$ cat config.mk
export PLATFORM = asap7
export DESIGN_NAME = quant_zigzag_4x4
export DESIGN_NICKNAME = d
export VERILOG_FILES = /design/src/rtl/quant_pkg.sv /design/src/rtl/quant_core.sv /design/src/rtl/quant_zigzag_4x4.sv
export SDC_FILE = /design/constraint.sdc
export NUM_CORES = 1
export LEC_CHECK = 0
export ABC_CLOCK_PERIOD_IN_PS = 975
export BUFFER_PORTS_ARGS = -buffer_cell BUFx2_ASAP7_75t_R
export CORE_UTILIZATION = 58
export CORNER = BC
export DETAILED_ROUTE_END_ITERATION = 8
export PLACE_DENSITY = 0.92
export SETUP_SLACK_MARGIN = 30.0
export SYNTH_ARGS = -nofsm -noshare
export SYNTH_HDL_FRONTEND = slang
export SYNTH_SLANG_ARGS = --single-unit
$ cat constraint.sdc
# times in ps, capacitances in fF
create_clock -name clk -period 975 [get_ports clk]
set_input_delay 0 -clock clk [delete_from_list [all_inputs] [get_ports clk]]
set_output_delay 0 -clock clk [all_outputs]
set_load 10 [all_outputs]
$ cat src/rtl/quant_pkg.sv
// Shared constants and helpers for the 4x4 forward quantiser and zig-zag reorder.
// Holds the multiplier table, rounding offsets, scan order and control state encoding.
package quant_pkg;

    localparam logic [4:0] QBITS_BASE = 5'd15;

    typedef enum logic [1:0] {
        ST_IDLE  = 2'd0,
        ST_LOAD  = 2'd1,
        ST_DRAIN = 2'd2,
        ST_EMIT  = 2'd3
    } state_t;

    localparam logic [13:0] MF_A [6] = '{14'd13107, 14'd11916, 14'd10082, 14'd9362, 14'd8192, 14'd7282};
    localparam logic [13:0] MF_B [6] = '{14'd5243,  14'd4660,  14'd4194,  14'd3647, 14'd3355, 14'd2893};
    localparam logic [13:0] MF_C [6] = '{14'd8066,  14'd7490,  14'd6554,  14'd5825, 14'd5243, 14'd4559};

    localparam logic [3:0] ZIGZAG [16] = '{
        4'd0, 4'd1, 4'd4, 4'd8, 4'd5, 4'd2, 4'd3, 4'd6,
        4'd9, 4'd12, 4'd13, 4'd10, 4'd7, 4'd11, 4'd14, 4'd15
    };

    function automatic logic [2:0] qp_div6(input logic [4:0] qp);
        if (qp < 5'd6) begin
            return 3'd0;
        end else if (qp < 5'd12) begin
            return 3'd1;
        end else if (qp < 5'd18) begin
            return 3'd2;
        end else if (qp < 5'd24) begin
            return 3'd3;
        end else if (qp < 5'd30) begin
            return 3'd4;
        end else begin
            return 3'd5;
        end
    endfunction

    function automatic logic [2:0] qp_mod6(input logic [4:0] qp, input logic [2:0] div);
        logic [4:0] six_div;
        six_div = ({2'b00, div} << 2) + ({2'b00, div} << 1);
        return 3'(qp - six_div);
    endfunction

    // Class A: even row and even column; class B: odd row and odd column.
    function automatic logic [13:0] mf_lookup(input logic [2:0] qp_mod, input logic [3:0] pos);
        if (qp_mod > 3'd5) begin
            return 14'd0;
        end else begin
            case (pos)
                4'd0, 4'd2, 4'd8, 4'd10:  return MF_A[qp_mod];
                4'd5, 4'd7, 4'd13, 4'd15: return MF_B[qp_mod];
                default:                  return MF_C[qp_mod];
            endcase
        end
    endfunction

    // floor(2^qbits/3) for intra, floor(2^qbits/6) for inter.
    function automatic logic [19:0] round_offset(input logic [2:0] div, input logic mode);
        case ({mode, div})
            4'b0_000: return 20'd10922;
            4'b0_001: return 20'd21845;
            4'b0_010: return 20'd43690;
            4'b0_011: return 20'd87381;
            4'b0_100: return 20'd174762;
            4'b0_101: return 20'd349525;
            4'b1_000: return 20'd5461;
            4'b1_001: return 20'd10922;
            4'b1_010: return 20'd21845;
            4'b1_011: return 20'd43690;
            4'b1_100: return 20'd87381;
            4'b1_101: return 20'd174762;
            default:  return 20'd0;
        endcase
    endfunction

endpackage

$ cat src/rtl/quant_core.sv
// Combinational quantiser for one coefficient: sign/magnitude split, multiply,
// add rounding offset, shift by qbits, and restore the sign.
module quant_core
    import quant_pkg::*;
#(
    parameter int CW = 16,
    parameter int LW = 16
) (
    input  logic [CW-1:0] i_coeff,
    input  logic [4:0]    i_qp,
    input  logic          i_mode,
    input  logic [3:0]    i_pos,
    output logic [LW-1:0] o_level
);

    logic          w_neg;
    logic [CW-1:0] w_mag;
    logic [2:0]    w_div;
    logic [2:0]    w_mod;
    logic [13:0]   w_mf;
    logic [19:0]   w_off;
    logic [4:0]    w_qbits;
    logic [31:0]   w_sum;
    logic [LW-1:0] w_lvl;

    // The most negative input negates to 2^(CW-1), which is exact when read unsigned.
    assign w_neg   = i_coeff[CW-1];
    assign w_mag   = w_neg ? ((~i_coeff) + {{(CW-1){1'b0}}, 1'b1}) : i_coeff;
    assign w_div   = qp_div6(i_qp);
    assign w_mod   = qp_mod6(i_qp, w_div);
    assign w_mf    = mf_lookup(w_mod, i_pos);
    assign w_off   = round_offset(w_div, i_mode);
    assign w_qbits = QBITS_BASE + {2'b00, w_div};
    assign w_sum   = ({{(32-CW){1'b0}}, w_mag} * {18'd0, w_mf}) + {12'd0, w_off};
    assign w_lvl   = LW'(w_sum >> w_qbits);

    // Negating a zero magnitude yields zero, so no negative zero can appear.
    assign o_level = w_neg ? ((~w_lvl) + {{(LW-1){1'b0}}, 1'b1}) : w_lvl;

endmodule

$ cat src/rtl/quant_zigzag_4x4.sv
// 4x4 block quantiser: accepts 16 raster coefficients, quantises through one pipeline
// register into a block buffer, then emits levels in zig-zag order. Option: QUANT_NZCOUNT_EN.
module quant_zigzag_4x4
    import quant_pkg::*;
#(
    parameter int CW = 16,
    parameter int LW = 16
) (
    input  logic          clk,
    input  logic          rst,
    input  logic          in_valid,
    output logic          in_ready,
    input  logic [CW-1:0] coeff,
    input  logic [4:0]    qp,
    input  logic          mode,
    output logic          out_valid,
    output logic [LW-1:0] out_level,
    output logic          out_last
`ifdef QUANT_NZCOUNT_EN
    ,
    output logic [4:0]    out_nz
`endif
);

    state_t        r_state;
    state_t        w_state_next;
    logic          r_in_ready;
    logic [3:0]    r_pos;
    logic [4:0]    r_qp;
    logic          r_mode;
    logic          w_accept;
    logic [4:0]    w_core_qp;
    logic          w_core_mode;
    logic [LW-1:0] w_core_level;
    logic          r_pipe_vld;
    logic [3:0]    r_pipe_addr;
    logic [LW-1:0] r_pipe_level;
    logic [LW-1:0] r_buf [16];
    logic [4:0]    r_emit_cnt;
    logic          r_out_valid;
    logic [LW-1:0] r_out_level;
    logic          r_out_last;

    assign w_accept  = in_valid && r_in_ready;
    assign in_ready  = r_in_ready;
    assign out_valid = r_out_valid;
    assign out_level = r_out_level;
    assign out_last  = r_out_last;

    // The first beat must be quantised with the live qp/mode, before they are latched.
    assign w_core_qp   = (r_state == ST_IDLE) ? qp : r_qp;
    assign w_core_mode = (r_state == ST_IDLE) ? mode : r_mode;

    quant_core #(
        .CW (CW),
        .LW (LW)
    ) u_core (
        .i_coeff (coeff),
        .i_qp    (w_core_qp),
        .i_mode  (w_core_mode),
        .i_pos   (r_pos),
        .o_level (w_core_level)
    );

    // Next-state decode for the block sequencer.
    always_comb begin
        w_state_next = r_state;
        case (r_state)
            ST_IDLE: begin
                if (w_accept) begin
                    w_state_next = ST_LOAD;
                end else begin
                    w_state_next = ST_IDLE;
                end
            end
            ST_LOAD: begin
                if (w_accept && (r_pos == 4'd15)) begin
                    w_state_next = ST_DRAIN;
                end else begin
                    w_state_next = ST_LOAD;
                end
            end
            ST_DRAIN: begin
                w_state_next = ST_EMIT;
            end
            ST_EMIT: begin
                if (r_emit_cnt == 5'd16) begin
                    w_state_next = ST_IDLE;
                end else begin
                    w_state_next = ST_EMIT;
                end
            end
            default: begin
                w_state_next = ST_IDLE;
            end
        endcase
    end

    // State register; ready is registered from the next state so it never glitches.
    always_ff @(posedge clk) begin
        if (rst) begin
            r_state    <= ST_IDLE;
            r_in_ready <= 1'b1;
        end else begin
            r_state    <= w_state_next;
            r_in_ready <= (w_state_next == ST_IDLE) || (w_state_next == ST_LOAD);
        end
    end

    // Input position counter and per-block qp/mode capture.
    always_ff @(posedge clk) begin
        if (rst) begin
            r_pos  <= 4'd0;
            r_qp   <= 5'd0;
            r_mode <= 1'b0;
        end else begin
            if (w_accept) begin
                r_pos <= r_pos + 4'd1;
            end
            if (w_accept && (r_state == ST_IDLE)) begin
                r_qp   <= qp;
                r_mode <= mode;
            end
        end
    end

    // Pipeline register between the quantiser and the block buffer.
    always_ff @(posedge clk) begin
        if (rst) begin
            r_pipe_vld   <= 1'b0;
            r_pipe_addr  <= 4'd0;
            r_pipe_level <= {LW{1'b0}};
        end else begin
            r_pipe_vld <= w_accept;
            if (w_accept) begin
                r_pipe_addr  <= r_pos;
                r_pipe_level <= w_core_level;
            end
        end
    end

    // Block buffer, raster addressed; contents need no reset.
    always_ff @(posedge clk) begin
        if (r_pipe_vld) begin
            r_buf[r_pipe_addr] <= r_pipe_level;
        end
    end

    // Zig-zag readout; count value 16 is the trailing cycle that returns to idle.
    always_ff @(posedge clk) begin
        if (rst) begin
            r_emit_cnt  <= 5'd0;
            r_out_valid <= 1'b0;
            r_out_level <= {LW{1'b0}};
            r_out_last  <= 1'b0;
        end else if ((r_state == ST_EMIT) && (r_emit_cnt != 5'd16)) begin
            r_emit_cnt  <= r_emit_cnt + 5'd1;
            r_out_valid <= 1'b1;
            r_out_level <= r_buf[ZIGZAG[r_emit_cnt[3:0]]];
            r_out_last  <= (r_emit_cnt == 5'd15);
        end else begin
            r_emit_cnt  <= 5'd0;
            r_out_valid <= 1'b0;
            r_out_level <= {LW{1'b0}};
            r_out_last  <= 1'b0;
        end
    end

`ifdef QUANT_NZCOUNT_EN
    logic [4:0] r_nz;
    logic [4:0] r_out_nz;

    assign out_nz = r_out_nz;

    // Nonzero count follows buffer writes, so it is complete before readout begins.
    always_ff @(posedge clk) begin
        if (rst) begin
            r_nz     <= 5'd0;
            r_out_nz <= 5'd0;
        end else begin
            if (w_accept && (r_state == ST_IDLE)) begin
                r_nz <= 5'd0;
            end else if (r_pipe_vld && (r_pipe_level != {LW{1'b0}})) begin
                r_nz <= r_nz + 5'd1;
            end
            if ((r_state == ST_EMIT) && (r_emit_cnt == 5'd15)) begin
                r_out_nz <= r_nz;
            end else begin
                r_out_nz <= 5'd0;
            end
        end
    end
`endif

endmodule

After elaboration in Yosys (flattened, before gate mapping). Memories as Yosys holds them, arrays and structs flattened. A register that Yosys moved wholly into a read port is not among the register bits. Index checks and enable logic that the tools add are counted.

Add/sub/neg operators: 8. $mul: 1. Magnitude comparators: 8. Equality and inequality tests: 14. Shift-type cells: 1. Multiplexer cells: 26. Bitwise gates (word level): 5. Reductions and logical operators: 11.

Operator list (number): 2-to-1 mux 14 bit (7); adder 16 x 1 -> 16 bit, second input constant (2); 2-to-1 mux 16 bit (2); inverter 16 bit (2); right shift 32 x 5 -> 16 bit (1); adder 30 x 20 -> 31 bit (1); multiplier 16 x 14 -> 30 bit (1); case mux 14 bit (2 select lines) (1); equality test 4 bit, second input constant (4); less-than comparator 5 bit, second input constant (3); 2-to-1 mux 3 bit (4); equality test 4 x 3 -> 1 bit, second input constant (2); 2-to-1 mux 4 bit (2); case mux 2 bit (4 select lines) (1); OR reduction 4 bit (2); 2-to-1 mux 1 bit (6); adder 4 x 3 -> 5 bit, first input constant (1); adder 5 x 1 -> 5 bit, second input constant (1); equality test 5 x 4 -> 1 bit, second input constant (1); equality test 5 bit, second input constant (1); greater-or-equal comparator 5 bit, second input constant (1); less-than comparator 5 x 3 -> 1 bit, second input constant (1); less-than comparator 5 x 4 -> 1 bit, second input constant (1); 2-to-1 mux 5 bit (1); other kinds (18) (25).

Flip-flop bits (word level): 41. Bits in writable memories: 256. Memory bits (read-only): 704. Input port bits: 25. Output and inout bits: 19. Logic and storage cells: 91. Memories kept: 6.

Memory list: (no name shown) (depth 16, bits a word 19, read ports 1, clocked after memory_dff 0, write ports 0, RTL line quant_pkg.sv:60) `case ({mode, div})`; r_buf (depth 16, bits a word 16, read ports 1, clocked after memory_dff 1, write ports 1, RTL line quant_zigzag_4x4.sv:38) `logic [LW-1:0] r_buf [16];`; (no name shown) (depth 8, bits a word 14, read ports 1, clocked after memory_dff 0, write ports 0, RTL line quant_pkg.sv:53) `default: return MF_C[qp_mod];`; (no name shown) (depth 8, bits a word 14, read ports 1, clocked after memory_dff 0, write ports 0, RTL line quant_pkg.sv:52) `4'd5, 4'd7, 4'd13, 4'd15: return MF_B[qp_mod];`; (no name shown) (depth 8, bits a word 14, read ports 1, clocked after memory_dff 0, write ports 0, RTL line quant_pkg.sv:51) `4'd0, 4'd2, 4'd8, 4'd10: return MF_A[qp_mod];`; (no name shown) (depth 16, bits a word 4, read ports 1, clocked after memory_dff 0, write ports 0, RTL line quant_zigzag_4x4.sv:159) `r_out_level <= r_buf[ZIGZAG[r_emit_cnt[3:0]]];`.

Logic depth before layout (Yosys ltp). Gate-level depths: netlist (run 1).

Depth in word-level cells: 22. Depth in mapped cells: 42. Mapped depth without buffers: 38.

Modules after synthesis. Synthesis (run 1) repeated with hierarchy kept, for this count alone.

Cell total of the unflattened synthesis: 3115. Area total of the unflattened synthesis: 377.505 µm².

Modules (own cells, without submodules): quant_zigzag_4x4 (times used 1, cells an instance 1733, area each 227.317 µm², sequential area each 91.271 µm²); quant_core (times used 1, cells an instance 1382, area each 150.189 µm², sequential area each 0.000 µm²).

Worst setup path before layout (run 1). Ideal clock, no wire load.

Path type: reg2reg. Start point: reg r_state[1]. End point: reg r_pipe_level[13]. Library setup time: 7.4 ps. Data arrival time: 1024.3 ps. Required time: 967.6 ps. Path slack: -56.7 ps. Stages on the path, launching flop included: 42. Path buffers: 4. Period minus slack after synthesis: 1031.7 ps. Cell sequence: DFFHQNx1 > NAND2x2 > OR3x1 > AND4x1 > BUFx6f > AO221x1 > BUFx6f > NAND2x2 > AND3x1 > OA21x2 > OR4x1 > BUFx2 > BUFx2 > OR2x2 > FAx1 > FAx1 > INVx1 > FAx1 > [6 not listed] > OR2x2 > MAJx2 > MAJx2 > MAJx2 > OR2x2 > OR3x1 > OA211x2 > OA211x2 > NAND2x1 > AOI21x1 > OAI21x1 > OA222x2 > OA211x2 > AOI221x1 > OR5x2 > OR3x2 > OR5x1 > AND5x1.

Word-level cells in the longest chain between the ends: 22. Elaborated cells between the ends (all ways): 36. Those cells by class: 5 x add/sub; 1 x mul; 6 x order compare; 1 x shift; 16 x mux; 2 x bitwise; 1 x reduce/logical; 4 x memory.

RTL lines: start, declared (RTL line quant_zigzag_4x4.sv:25) `state_t r_state;`; start signal, assigned (RTL line quant_zigzag_4x4.sv:105) `r_state <= w_state_next;`; zero test 2 bit (*) (RTL line quant_zigzag_4x4.sv:51, quant_zigzag_4x4.sv:52); 2-to-1 mux 5 bit (RTL line quant_zigzag_4x4.sv:51) `assign w_core_qp = (r_state == ST_IDLE) ? qp : r_qp;`; less-than comparator 5 bit (RTL line quant_pkg.sv:32) `end else if (qp < 5'd30) begin`; 2-to-1 mux 1 bit (RTL line quant_pkg.sv:32); 2-to-1 mux 3 bit (RTL line quant_pkg.sv:30) `end else if (qp < 5'd24) begin`; 2-to-1 mux 3 bit (RTL line quant_pkg.sv:28) `end else if (qp < 5'd18) begin`; 2-to-1 mux 3 bit (RTL line quant_pkg.sv:26) `end else if (qp < 5'd12) begin`; 2-to-1 mux 3 bit (RTL line quant_pkg.sv:24) `if (qp < 5'd6) begin`; [6 not listed]; case mux 14 bit (2 select lines) (RTL line quant_pkg.sv:50) `case (pos)`; 2-to-1 mux 14 bit (RTL line quant_pkg.sv:47) `if (qp_mod > 3'd5) begin`; multiplier 16 x 14 -> 30 bit (RTL line quant_core.sv:34) `assign w_sum = ({{(32-CW){1'b0}}, w_mag} * {18'd0, w_mf}) + {12'd0, w_off};`; adder 30 x 20 -> 31 bit (RTL line quant_core.sv:34); right shift 32 x 5 -> 16 bit (*) (RTL line quant_core.sv:35) `assign w_lvl = LW'(w_sum >> w_qbits);`; inverter 16 bit (RTL line quant_core.sv:38) `assign o_level = w_neg ? ((~w_lvl) + {{(LW-1){1'b0}}, 1'b1}) : w_lvl;`; adder 16 x 1 -> 16 bit (RTL line quant_core.sv:38); 2-to-1 mux 16 bit (*) (RTL line quant_core.sv:38); end signal, assigned (RTL line quant_zigzag_4x4.sv:132) `r_pipe_level <= {LW{1'b0}};`; end signal, assigned (RTL line quant_zigzag_4x4.sv:137) `r_pipe_level <= w_core_level;`; end, declared (RTL line quant_zigzag_4x4.sv:37) `logic [LW-1:0] r_pipe_level;`.

Every way passes the cells marked *; elsewhere a longest branch is shown, timed or not. The select of a mux whose other input is x is not followed. A chain may end at the register's enable or synchronous reset.

Worst setup path in the final report (run 1).
Start point: reg r_state[0]. End point: reg r_pipe_level[13].

Same word-level chain as after synthesis.

==> metrics.txt, run 1 <==
status finished, violations left; failing checks negative setup slack; M4 wire len 1079 um; Most Frequent Cell on Critical Path BUFx3; die width 26.34 um; Slew Viols, Final 0; Max-cap violations 0; first-pass GRT wire length 12170 um; share of cells above drive strength 1 0.3576; Ports 44; TritonCTS Sinks 296; Inst Count DP 2968; Clock Latency Late Sink 66 ps; fmax 1012 MHz; Critical Path Sink Type register; die area 694.0 um2; CTS Root Cell BUFx8; area post-placement 345.1 um2; highest metal used M7; WS Path Type register to register; remaining global-route overflow 0; clock skew 7.202 ps; vias post-DR 25670; M3 Routed Length 4223 um; crit path DAT 1050 ps; kind of start point of the critical path register; Starting Density 0.5886; num rows 89; Fin Hold WS 3.037 ps; Initial DRC Count 679; DR WL/cell 2.563 um; Final Cycle Share 1.014; CP top delay family simple AND/OR/NAND/NOR gates; top cells by count, synth 361 x INVx1, 296 x DFFHQNx1, 246 x AND2x2; final setup vio count 7; post-layout minimum cycle time 988.5 ps; max_slew headroom 0.02685; Req. time, crit path 1037 ps; core area 583.9 um2; Setup TNS -51.23 ps; Worst Setup Slack, final -13.54 ps; Final ANT Viol Nets 0; RSZ-0062 raised after global routing true; clock-pin slew on the worst setup and hold paths 17 ps; Async SR Flop Fraction 0; Main synth FF type DFFHQNx1; worst-margin pin slew 311.4 ps; final net count 3061; Post-Syn Area 343.7 um2; Routability Congestion 0.6227; Synth Area per Inst 0.1201 um2; WL final 7846 um; post-synth cell types 48; PortBufs 43; R2R Setup Slk -14 ps; total number of yosys warnings 1; Yosys top cell by area DFFHQNx1; Seq/Total Area, Yosys 0.2511; Slowest cell on crit path DFFHQNx2; largest net degree at the start of global routing 152; vias in the first global route 24280; TritonRoute pass-1 iters 4; final std cells w/o fill 3061; ANT cells 0; Layout area overhead 4.140%; vias per cell 8.386; Fill cells 2429; DRC Markers 0; Synthesized Nets 3047; worst stage delay on the critical path 50 ps; Synth top area share 0.2511; final instance area 358.0 um2; top fanout value on the critical path 7; flops & latches, synth 296; gate count of the mapped netlist 2861; CTS H-Tree Depth 1; Die Span Y 26.34 um; WL M2 2228 um; most common cell in the netlist INVx1; hold crit path type input port to register; hpwl dp 5568 um; Fin. Hold Viols 0; Crit path buffers/inverters 9; CTS tree done; CTS buffer count 15; Max Root-Sink Buffers 3; top cells by area, synth DFFHQNx1 25%, FAx1 9.6%, AOI21x1 7.2%, AND2x2 6.3%, INVx1 4.6%; GRT Overall Usage 0.1316
[stage by stage]
step,setup slack (ps),util
after floorplan,-26.03,-
after global placement,-13.26,0.5909
after detailed placement,-25.07,0.5909
after CTS,1.710,0.6085
after global routing,-34.40,0.6130
final,-13.54,0.6130
[area by class of cell]
cell class / instances / area, um2 / area share
clock buffer: 23 / 5.847 / 0.01633
clock inverter: 2 / 0.4520 / 0.001263
inverter: 362 / 15.85 / 0.04428
multi-input combinational: 2009 / 227.9 / 0.6368
sequential: 296 / 86.34 / 0.2412
tap: 178 / 5.190 / 0.01450
timing repair buffer: 191 / 16.34 / 0.04566
[cells in the final DEF, fill, tap and decap left out, types with 8 or more instances in the layout]
master,instances
INVx1,361
DFFHQNx1,294
AND2x2,243
AOI21x1,211
NAND2x1,175
AND3x1,161
FAx1,161
AO21x1,140
OA211x2,127
OR2x2,122
OA21x2,120
NOR2x1,115
BUFx3,106
XNOR2x2,77
BUFx2,76
OR3x1,60
OAI21x1,53
XOR2x2,38
AO221x1,37
MAJx2,31
AOI211x1,15
OR4x1,14
BUFx16f,12
BUFx6f,12
AND4x1,11
AOI22x1,8
[cell families (layout without fill, tap and decap cells)]
kind of cell,count (synthesis),after routing,share of synthesized area
xor gates and xnor gates,122,122,0.05722
and+or+nand+nor,939,939,0.2430
AOI/OAI and AO/OA,756,756,0.2532
buffers and inverters,556,578,0.08802
DFF,296,296,0.2511
adders and majority gates,192,192,0.1074
[worst register-to-register path, delay by kind of cell (launching register included)]
family	cells	stage delay [ps]
xor+xnor	2	45
fa+ha+maj	7	230
flops	1	50
buf+inv	9	159
compound gates	9	218
simple gates	12	284
[path summary, 6_finish.rpt]
| path | startpoint | end | depth (start not counted) |
|---|---|---|---|
| min reg2reg | r_buf[5][7] | r_buf[5][7] | 1 |
| max | r_state[0] | r_pipe_level[13] | 39 |
| max reg2reg | r_state[0] | r_pipe_level[13] | 39 |
| min | qp[1] | r_qp[1] | 5 |
[state kept, by name, indices dropped and copies added, names as in the netlist]
signal,flops
out_last,1
out_valid,1
r_mode,1
in_ready,1
r_emit_cnt,5
out_level,16
r_pipe_vld,1
r_buf,240
r_state,2
r_pipe_level,15
r_pipe_addr,4
r_pos,4
r_qp,5
[what timing repair did]
item,in CTS,in global routing
setup endpoints to repair,13,14
setup buffers,12,25
gates resized for setup,13,8
hold buffers,31,0
pin swaps,30,30
hold endpoints to repair,24,0
[per-layer routing]
metal,GRT usage,up-vias
M1,-,9133
M3,0.2972,2287
M2,0.2742,13970
M7,0.0003197,-
M5,0.03469,4
M6,0,2
M4,0.02827,274
Power of run 1 is left out: the tool's default activity adds up to more than one toggle a clock period on the data nets, which glitch-free logic cannot reach.
==> run 2, diff against run 1 <==
--- a/config.mk
+++ b/config.mk
@@ -10,7 +10,7 @@
 export CORE_UTILIZATION = 58
 export CORNER = BC
 export DETAILED_ROUTE_END_ITERATION = 8
-export PLACE_DENSITY = 0.92
+export PLACE_DENSITY = 0.81
 export SETUP_SLACK_MARGIN = 30.0
 export SYNTH_ARGS = -nofsm -noshare
 export SYNTH_HDL_FRONTEND = slang
==> run 2 against run 1 <==
The flow now finishes without violations. Utilization is 0.36 points higher. Wire length shrank 0.80%. Count of clock-buffer cells in the layout up 3. First-iteration DRC count up 4.3%. Critical path depth shrank 3. Critical endpoint unchanged. Largest cell class unchanged.
==> metrics.txt, run 2 (synthesis gave the netlist of run 1 again) <==
Max-cap violations 0 (unchanged); area post-placement 345.7 um2 (+0.19%); CTS tree done; Initial DRC Count 708 (+4.3%); crit path DAT 1030 ps (-20 ps); FF+latch area 86.34 um2 (unchanged); vias in the first global route 23400 (-3.6%); Place WS -19.43 ps (+5.632 ps); area occupied by multi-input gates 227.8 um2 (about the same); Die Span Y 26.34 um (unchanged); clock skew 6.818 ps (-0.3840 ps); Max Root-Sink Buffers 3 (unchanged); Worst Setup Slack, final 8.335 ps (+21.88 ps); vias post-DR 25230 (-1.7%); PortBufs 43 (unchanged); DR WL/cell 2.533 um (-1.2%); hold crit path type input port to register; CTS Root Cell BUFx8; Req. time, crit path 1039 ps (+2 ps); Clock Latency Late Sink 67 ps (about the same); WL M2 2518 um (+13%); RSZ-0062 raised after global routing true; final net count 3071 (+0.33%); die area 694.0 um2 (unchanged); most common cell after layout, fill and taps aside INVx1; Crit path buffers/inverters 6 (-3); remaining global-route overflow 0 (unchanged); die width 26.34 um (unchanged); Biggest register r_buf; TritonRoute pass-1 iters 4 (unchanged); post-layout minimum cycle time 966.7 ps (-21.88 ps); num rows 89 (unchanged); largest net degree at the start of global routing 152 (unchanged); worst-margin pin slew 210.8 ps (-100.6 ps); WS Path Type register to register; M3 Routed Length 4195 um (-0.66%); ANT cells 0 (unchanged); CTS H-Tree Depth 1 (unchanged); kind of start point of the critical path register; M4 wire len 917 um (-15%); vias per cell 8.209 (-2.1%); Ports 44 (unchanged); status completed; DRC Markers 0 (unchanged); clock-pin slew on the worst setup and hold paths 15 ps (-3 ps); Critical Path Sink Type register; Fin. Hold Viols 0 (unchanged); first-pass GRT wire length 12100 um (-0.58%); final setup vio count 0 (-7); Fill cells 2804 (+15%); WL final 7783 um (-0.80%); Starting Density 0.5886 (unchanged); core area 583.9 um2 (unchanged); TritonCTS Sinks 296 (unchanged); CTS buffer count 16 (+1); Final ANT Viol Nets 0 (unchanged); share of cells above drive strength 1 0.3589 (+0.001281); Inst Count DP 2975 (+0.24%); Slowest cell on crit path DFFHQNx2; Slew Viols, Final 0 (unchanged); max_slew headroom 0.3414 (+0.3145); CP top delay family simple AND/OR/NAND/NOR gates; final instance area 360.0 um2 (+0.58%); highest metal used M7; fmax 1034 MHz (+2.3%); final std cells w/o fill 3073 (+0.39%); hpwl dp 5561 um (-0.13%); worst stage delay on the critical path 50 ps (about the same); GRT Overall Usage 0.1326 (+0.001009); Final Cycle Share 0.9915 (-0.02244); Routability Congestion 0.6666 (+7.0%); Layout area overhead 4.747%; max reg flops 240 (unchanged); commonest cells after routing, fill and taps aside 361 x INVx1, 294 x DFFHQNx1, 244 x AND2x2; R2R Setup Slk 8 ps (+22 ps); Most Frequent Cell on Critical Path FAx1; top fanout value on the critical path 11 (+4)
## run 2: cell type report
cell class | instances | share of cell area
Inverter | 362 | 0.04402
Timing Repair Buffer | 200 | 0.04973
Multi-Input combinational cell | 2009 | 0.6326
Clock inverter | 2 | 0.0008099
Tap cell | 178 | 0.01442
Clock buffer | 26 | 0.01859
Sequential cell | 296 | 0.2398
## run 2: worst register-to-register path: cells and delay by family (launching register included)
family	cells	stage delay, ps
compound gates	8	204
xor+xnor	1	26
fa+ha+maj	8	261
buf+inv	6	100
flops	1	50
simple gates	13	324
## run 2: worst paths after layout
check / startpoint / end / cells past startpoint
max: r_state[0] / r_pipe_level[13] / 36
min: rst / r_pipe_level[5] / 6
max reg2reg: r_state[0] / r_pipe_level[13] / 36
min reg2reg: r_buf[13][11] / r_buf[13][11] / 1
## run 2: routing by layer
layer,track usage,vias up
M6,0,2
M7,0.0005596,-
M2,0.2945,14080
M3,0.3004,1866
M5,0.01970,6
M4,0.02236,118
M1,-,9158
## run 2: per-stage QoR
step / TNS [ps] / hold WS [ps] / util
global route: -80.65 / 4.669 / 0.6166
CTS: 0 / 2.124 / 0.6115
detailed placement: -118.1 / 25.37 / 0.5921
finish: 0 / 4.901 / 0.6166
global placement: -23.89 / 25.54 / 0.5921
floorplan: -117.0 / 3.794 / -
## run 2: timing repair
action	4_1_cts	5_1_grt
setup buffers	17	18
hold endpoints to repair	25	0
endpoints found under the setup margin	12	12
pin swaps	32	49
resized for setup	12	15
hold buffers	33	0
Power of run 2 is left out for the same reason.
==> run 3, diff against run 2 <==
--- a/config.mk
+++ b/config.mk
@@ -6,7 +6,7 @@
 export NUM_CORES = 1
 export LEC_CHECK = 0
 export ABC_CLOCK_PERIOD_IN_PS = 975
-export BUFFER_PORTS_ARGS = -buffer_cell BUFx2_ASAP7_75t_R
+export BUFFER_PORTS_ARGS = -buffer_cell BUFx3_ASAP7_75t_R
 export CORE_UTILIZATION = 58
 export CORNER = BC
 export DETAILED_ROUTE_END_ITERATION = 8
==> run 3 against run 2 <==
Via count about the same. Fmax decreased by 0.96%. Critical path depth increased by 2. Largest cell class unchanged. First-iteration DRC count increased by 3.1%. Register-to-register slack got worse by 9 ps. Setup slack got worse by 9.4 ps. Sequential share of layout area increased by 0.10 points. The run now ends with negative setup slack unresolved. Cell count decreased by 0.42%. Highest routed layer is now M6. Non-clock buffer count decreased by 12. Global-route usage about the same.
==> metrics.txt, run 3 (synthesis gave the netlist of run 1 again) <==
CTS H-Tree Depth 1 (unchanged); Max Root-Sink Buffers 3 (unchanged); WS Path Type register to register; TritonCTS Sinks 296 (unchanged); core area 583.9 um2 (unchanged); DR WL/cell 2.530 um (-0.10%); TritonRoute pass-1 iters 4 (unchanged); ANT cells 0 (unchanged); Req. time, crit path 1038 ps (about the same); final std cells w/o fill 3060 (-0.42%); remaining global-route overflow 0 (unchanged); Routability Congestion 0.6534 (-2.0%); hpwl dp 5540 um (-0.37%); max_slew headroom 0.3757 (+0.03429); final net count 3059 (-0.39%); Slew Viols, Final 0 (unchanged); first-pass GRT wire length 12130 um (+0.22%); Slowest cell on crit path DFFHQNx2; max reg flops 240 (unchanged); status finished, violations left; Fin. Hold Viols 0 (unchanged); WL final 7742 um (-0.53%); clock skew 6.809 ps (-0.009830 ps); top fanout value on the critical path 11 (unchanged); PortBufs 43 (unchanged); DRC Markers 0 (unchanged); vias in the first global route 23590 (+0.82%); Ports 44 (unchanged); die area 694.0 um2 (unchanged); failing checks negative setup slack; Clock Latency Late Sink 67 ps (about the same); commonest cells after routing, fill and taps aside 361 x INVx1, 294 x DFFHQNx1, 244 x AND2x2; num rows 89 (unchanged); vias per cell 8.245 (+0.45%); CTS tree done; largest net degree at the start of global routing 152 (unchanged); fmax 1025 MHz (-0.96%); RSZ-0062 raised after global routing true; Max-cap violations 0 (unchanged); Worst Setup Slack, final -1.034 ps (-9.369 ps); Biggest register r_buf; most common cell after layout, fill and taps aside INVx1; Initial DRC Count 730 (+3.1%); share of cells above drive strength 1 0.3553 (-0.003586); Die Span Y 26.34 um (unchanged); vias post-DR 25230 (+0.024%); Final Cycle Share 1.001 (+0.009609); GRT Overall Usage 0.1322 (-0.0004085); Fin Hold WS 2.781 ps (-2.120 ps); Starting Density 0.5886 (unchanged); Final ANT Viol Nets 0 (unchanged); post-layout minimum cycle time 976.0 ps (+9.369 ps); Layout area overhead 4.301%; worst stage delay on the critical path 51 ps (about the same); Inst Count DP 2967 (-0.27%); worst-margin pin slew 199.8 ps (-10.97 ps); kind of start point of the critical path register; Most Frequent Cell on Critical Path BUFx3; crit path DAT 1039 ps (+9 ps); hold crit path type input port to register; Critical Path Sink Type register; die width 26.34 um (unchanged); final setup vio count 1 (+1); CTS Root Cell BUFx8; CTS buffer count 16 (unchanged); clock-pin slew on the worst setup and hold paths 17 ps (+2 ps)
==> run 3: area by class of cell <==
cell class | count | area, um2
Multi-Input combinational cell | 2009 | 227.7
Fill cell | 2855 | 225.4
Sequential cell | 296 | 86.34
Timing Repair Buffer | 188 | 16.69
Inverter | 362 | 15.85
Clock buffer | 24 | 6.138
Tap cell | 178 | 5.190
Clock inverter | 3 | 0.6124
==> run 3: final timing paths <==
check / startpoint / endpoint / slack [ps] / cells after the start
max reg2reg: r_state[0] / r_pipe_level[13] / -1 / 38
max: r_state[0] / r_pipe_level[13] / -1 / 38
min reg2reg: r_buf[10][9] / r_buf[10][9] / 36 / 1
min: coeff[15] / r_pipe_level[10] / 3 / 4
==> run 3: per-stage QoR <==
stage | area [um2] | utilization | TNS (ps) | setup WS (ps)
5_1_grt | 358.5 | 0.6140 | -200.6 | -27.21
4_1_cts | 356.4 | 0.6104 | 0 | 2.006
3_3_place_gp | 345.5 | 0.5918 | -33.97 | -8.909
3_5_place_dp | 345.5 | 0.5918 | -159.6 | -25.42
6_report | 358.5 | 0.6140 | -1.034 | -1.034
2_1_floorplan | 344.0 | - | -117.0 | -26.03
==> run 3: routing by layer <==
| metal | wire [um] | part of all wire | global-route usage |
|---|---|---|---|
| M7 | 0 | 0 | 0 |
| M6 | 12 | 0.0015 | 0 |
| M3 | 4154 | 0.54 | 0.3000 |
| M4 | 915 | 0.12 | 0.02103 |
| M2 | 2457 | 0.32 | 0.2912 |
| M5 | 203 | 0.026 | 0.02303 |
==> run 3: critical path, delay by kind of cell (launching register included) <==
family | cells | cell delay, ps
fa+ha+maj | 8 | 266
compound gates | 7 | 161
xor+xnor | 2 | 53
flops | 1 | 51
buf+inv | 8 | 142
simple gates | 13 | 289
==> run 3: what timing repair did <==
| item | 4_1_cts | 5_1_grt |
|---|---|---|
| setup buffers | 13 | 17 |
| gates resized for setup | 9 | 6 |
| pin swaps | 25 | 26 |
| hold buffers | 35 | 0 |
| endpoints found under the setup margin | 13 | 14 |
| endpoints found under the hold margin | 26 | 0 |
Power of run 3 is left out for the same reason.
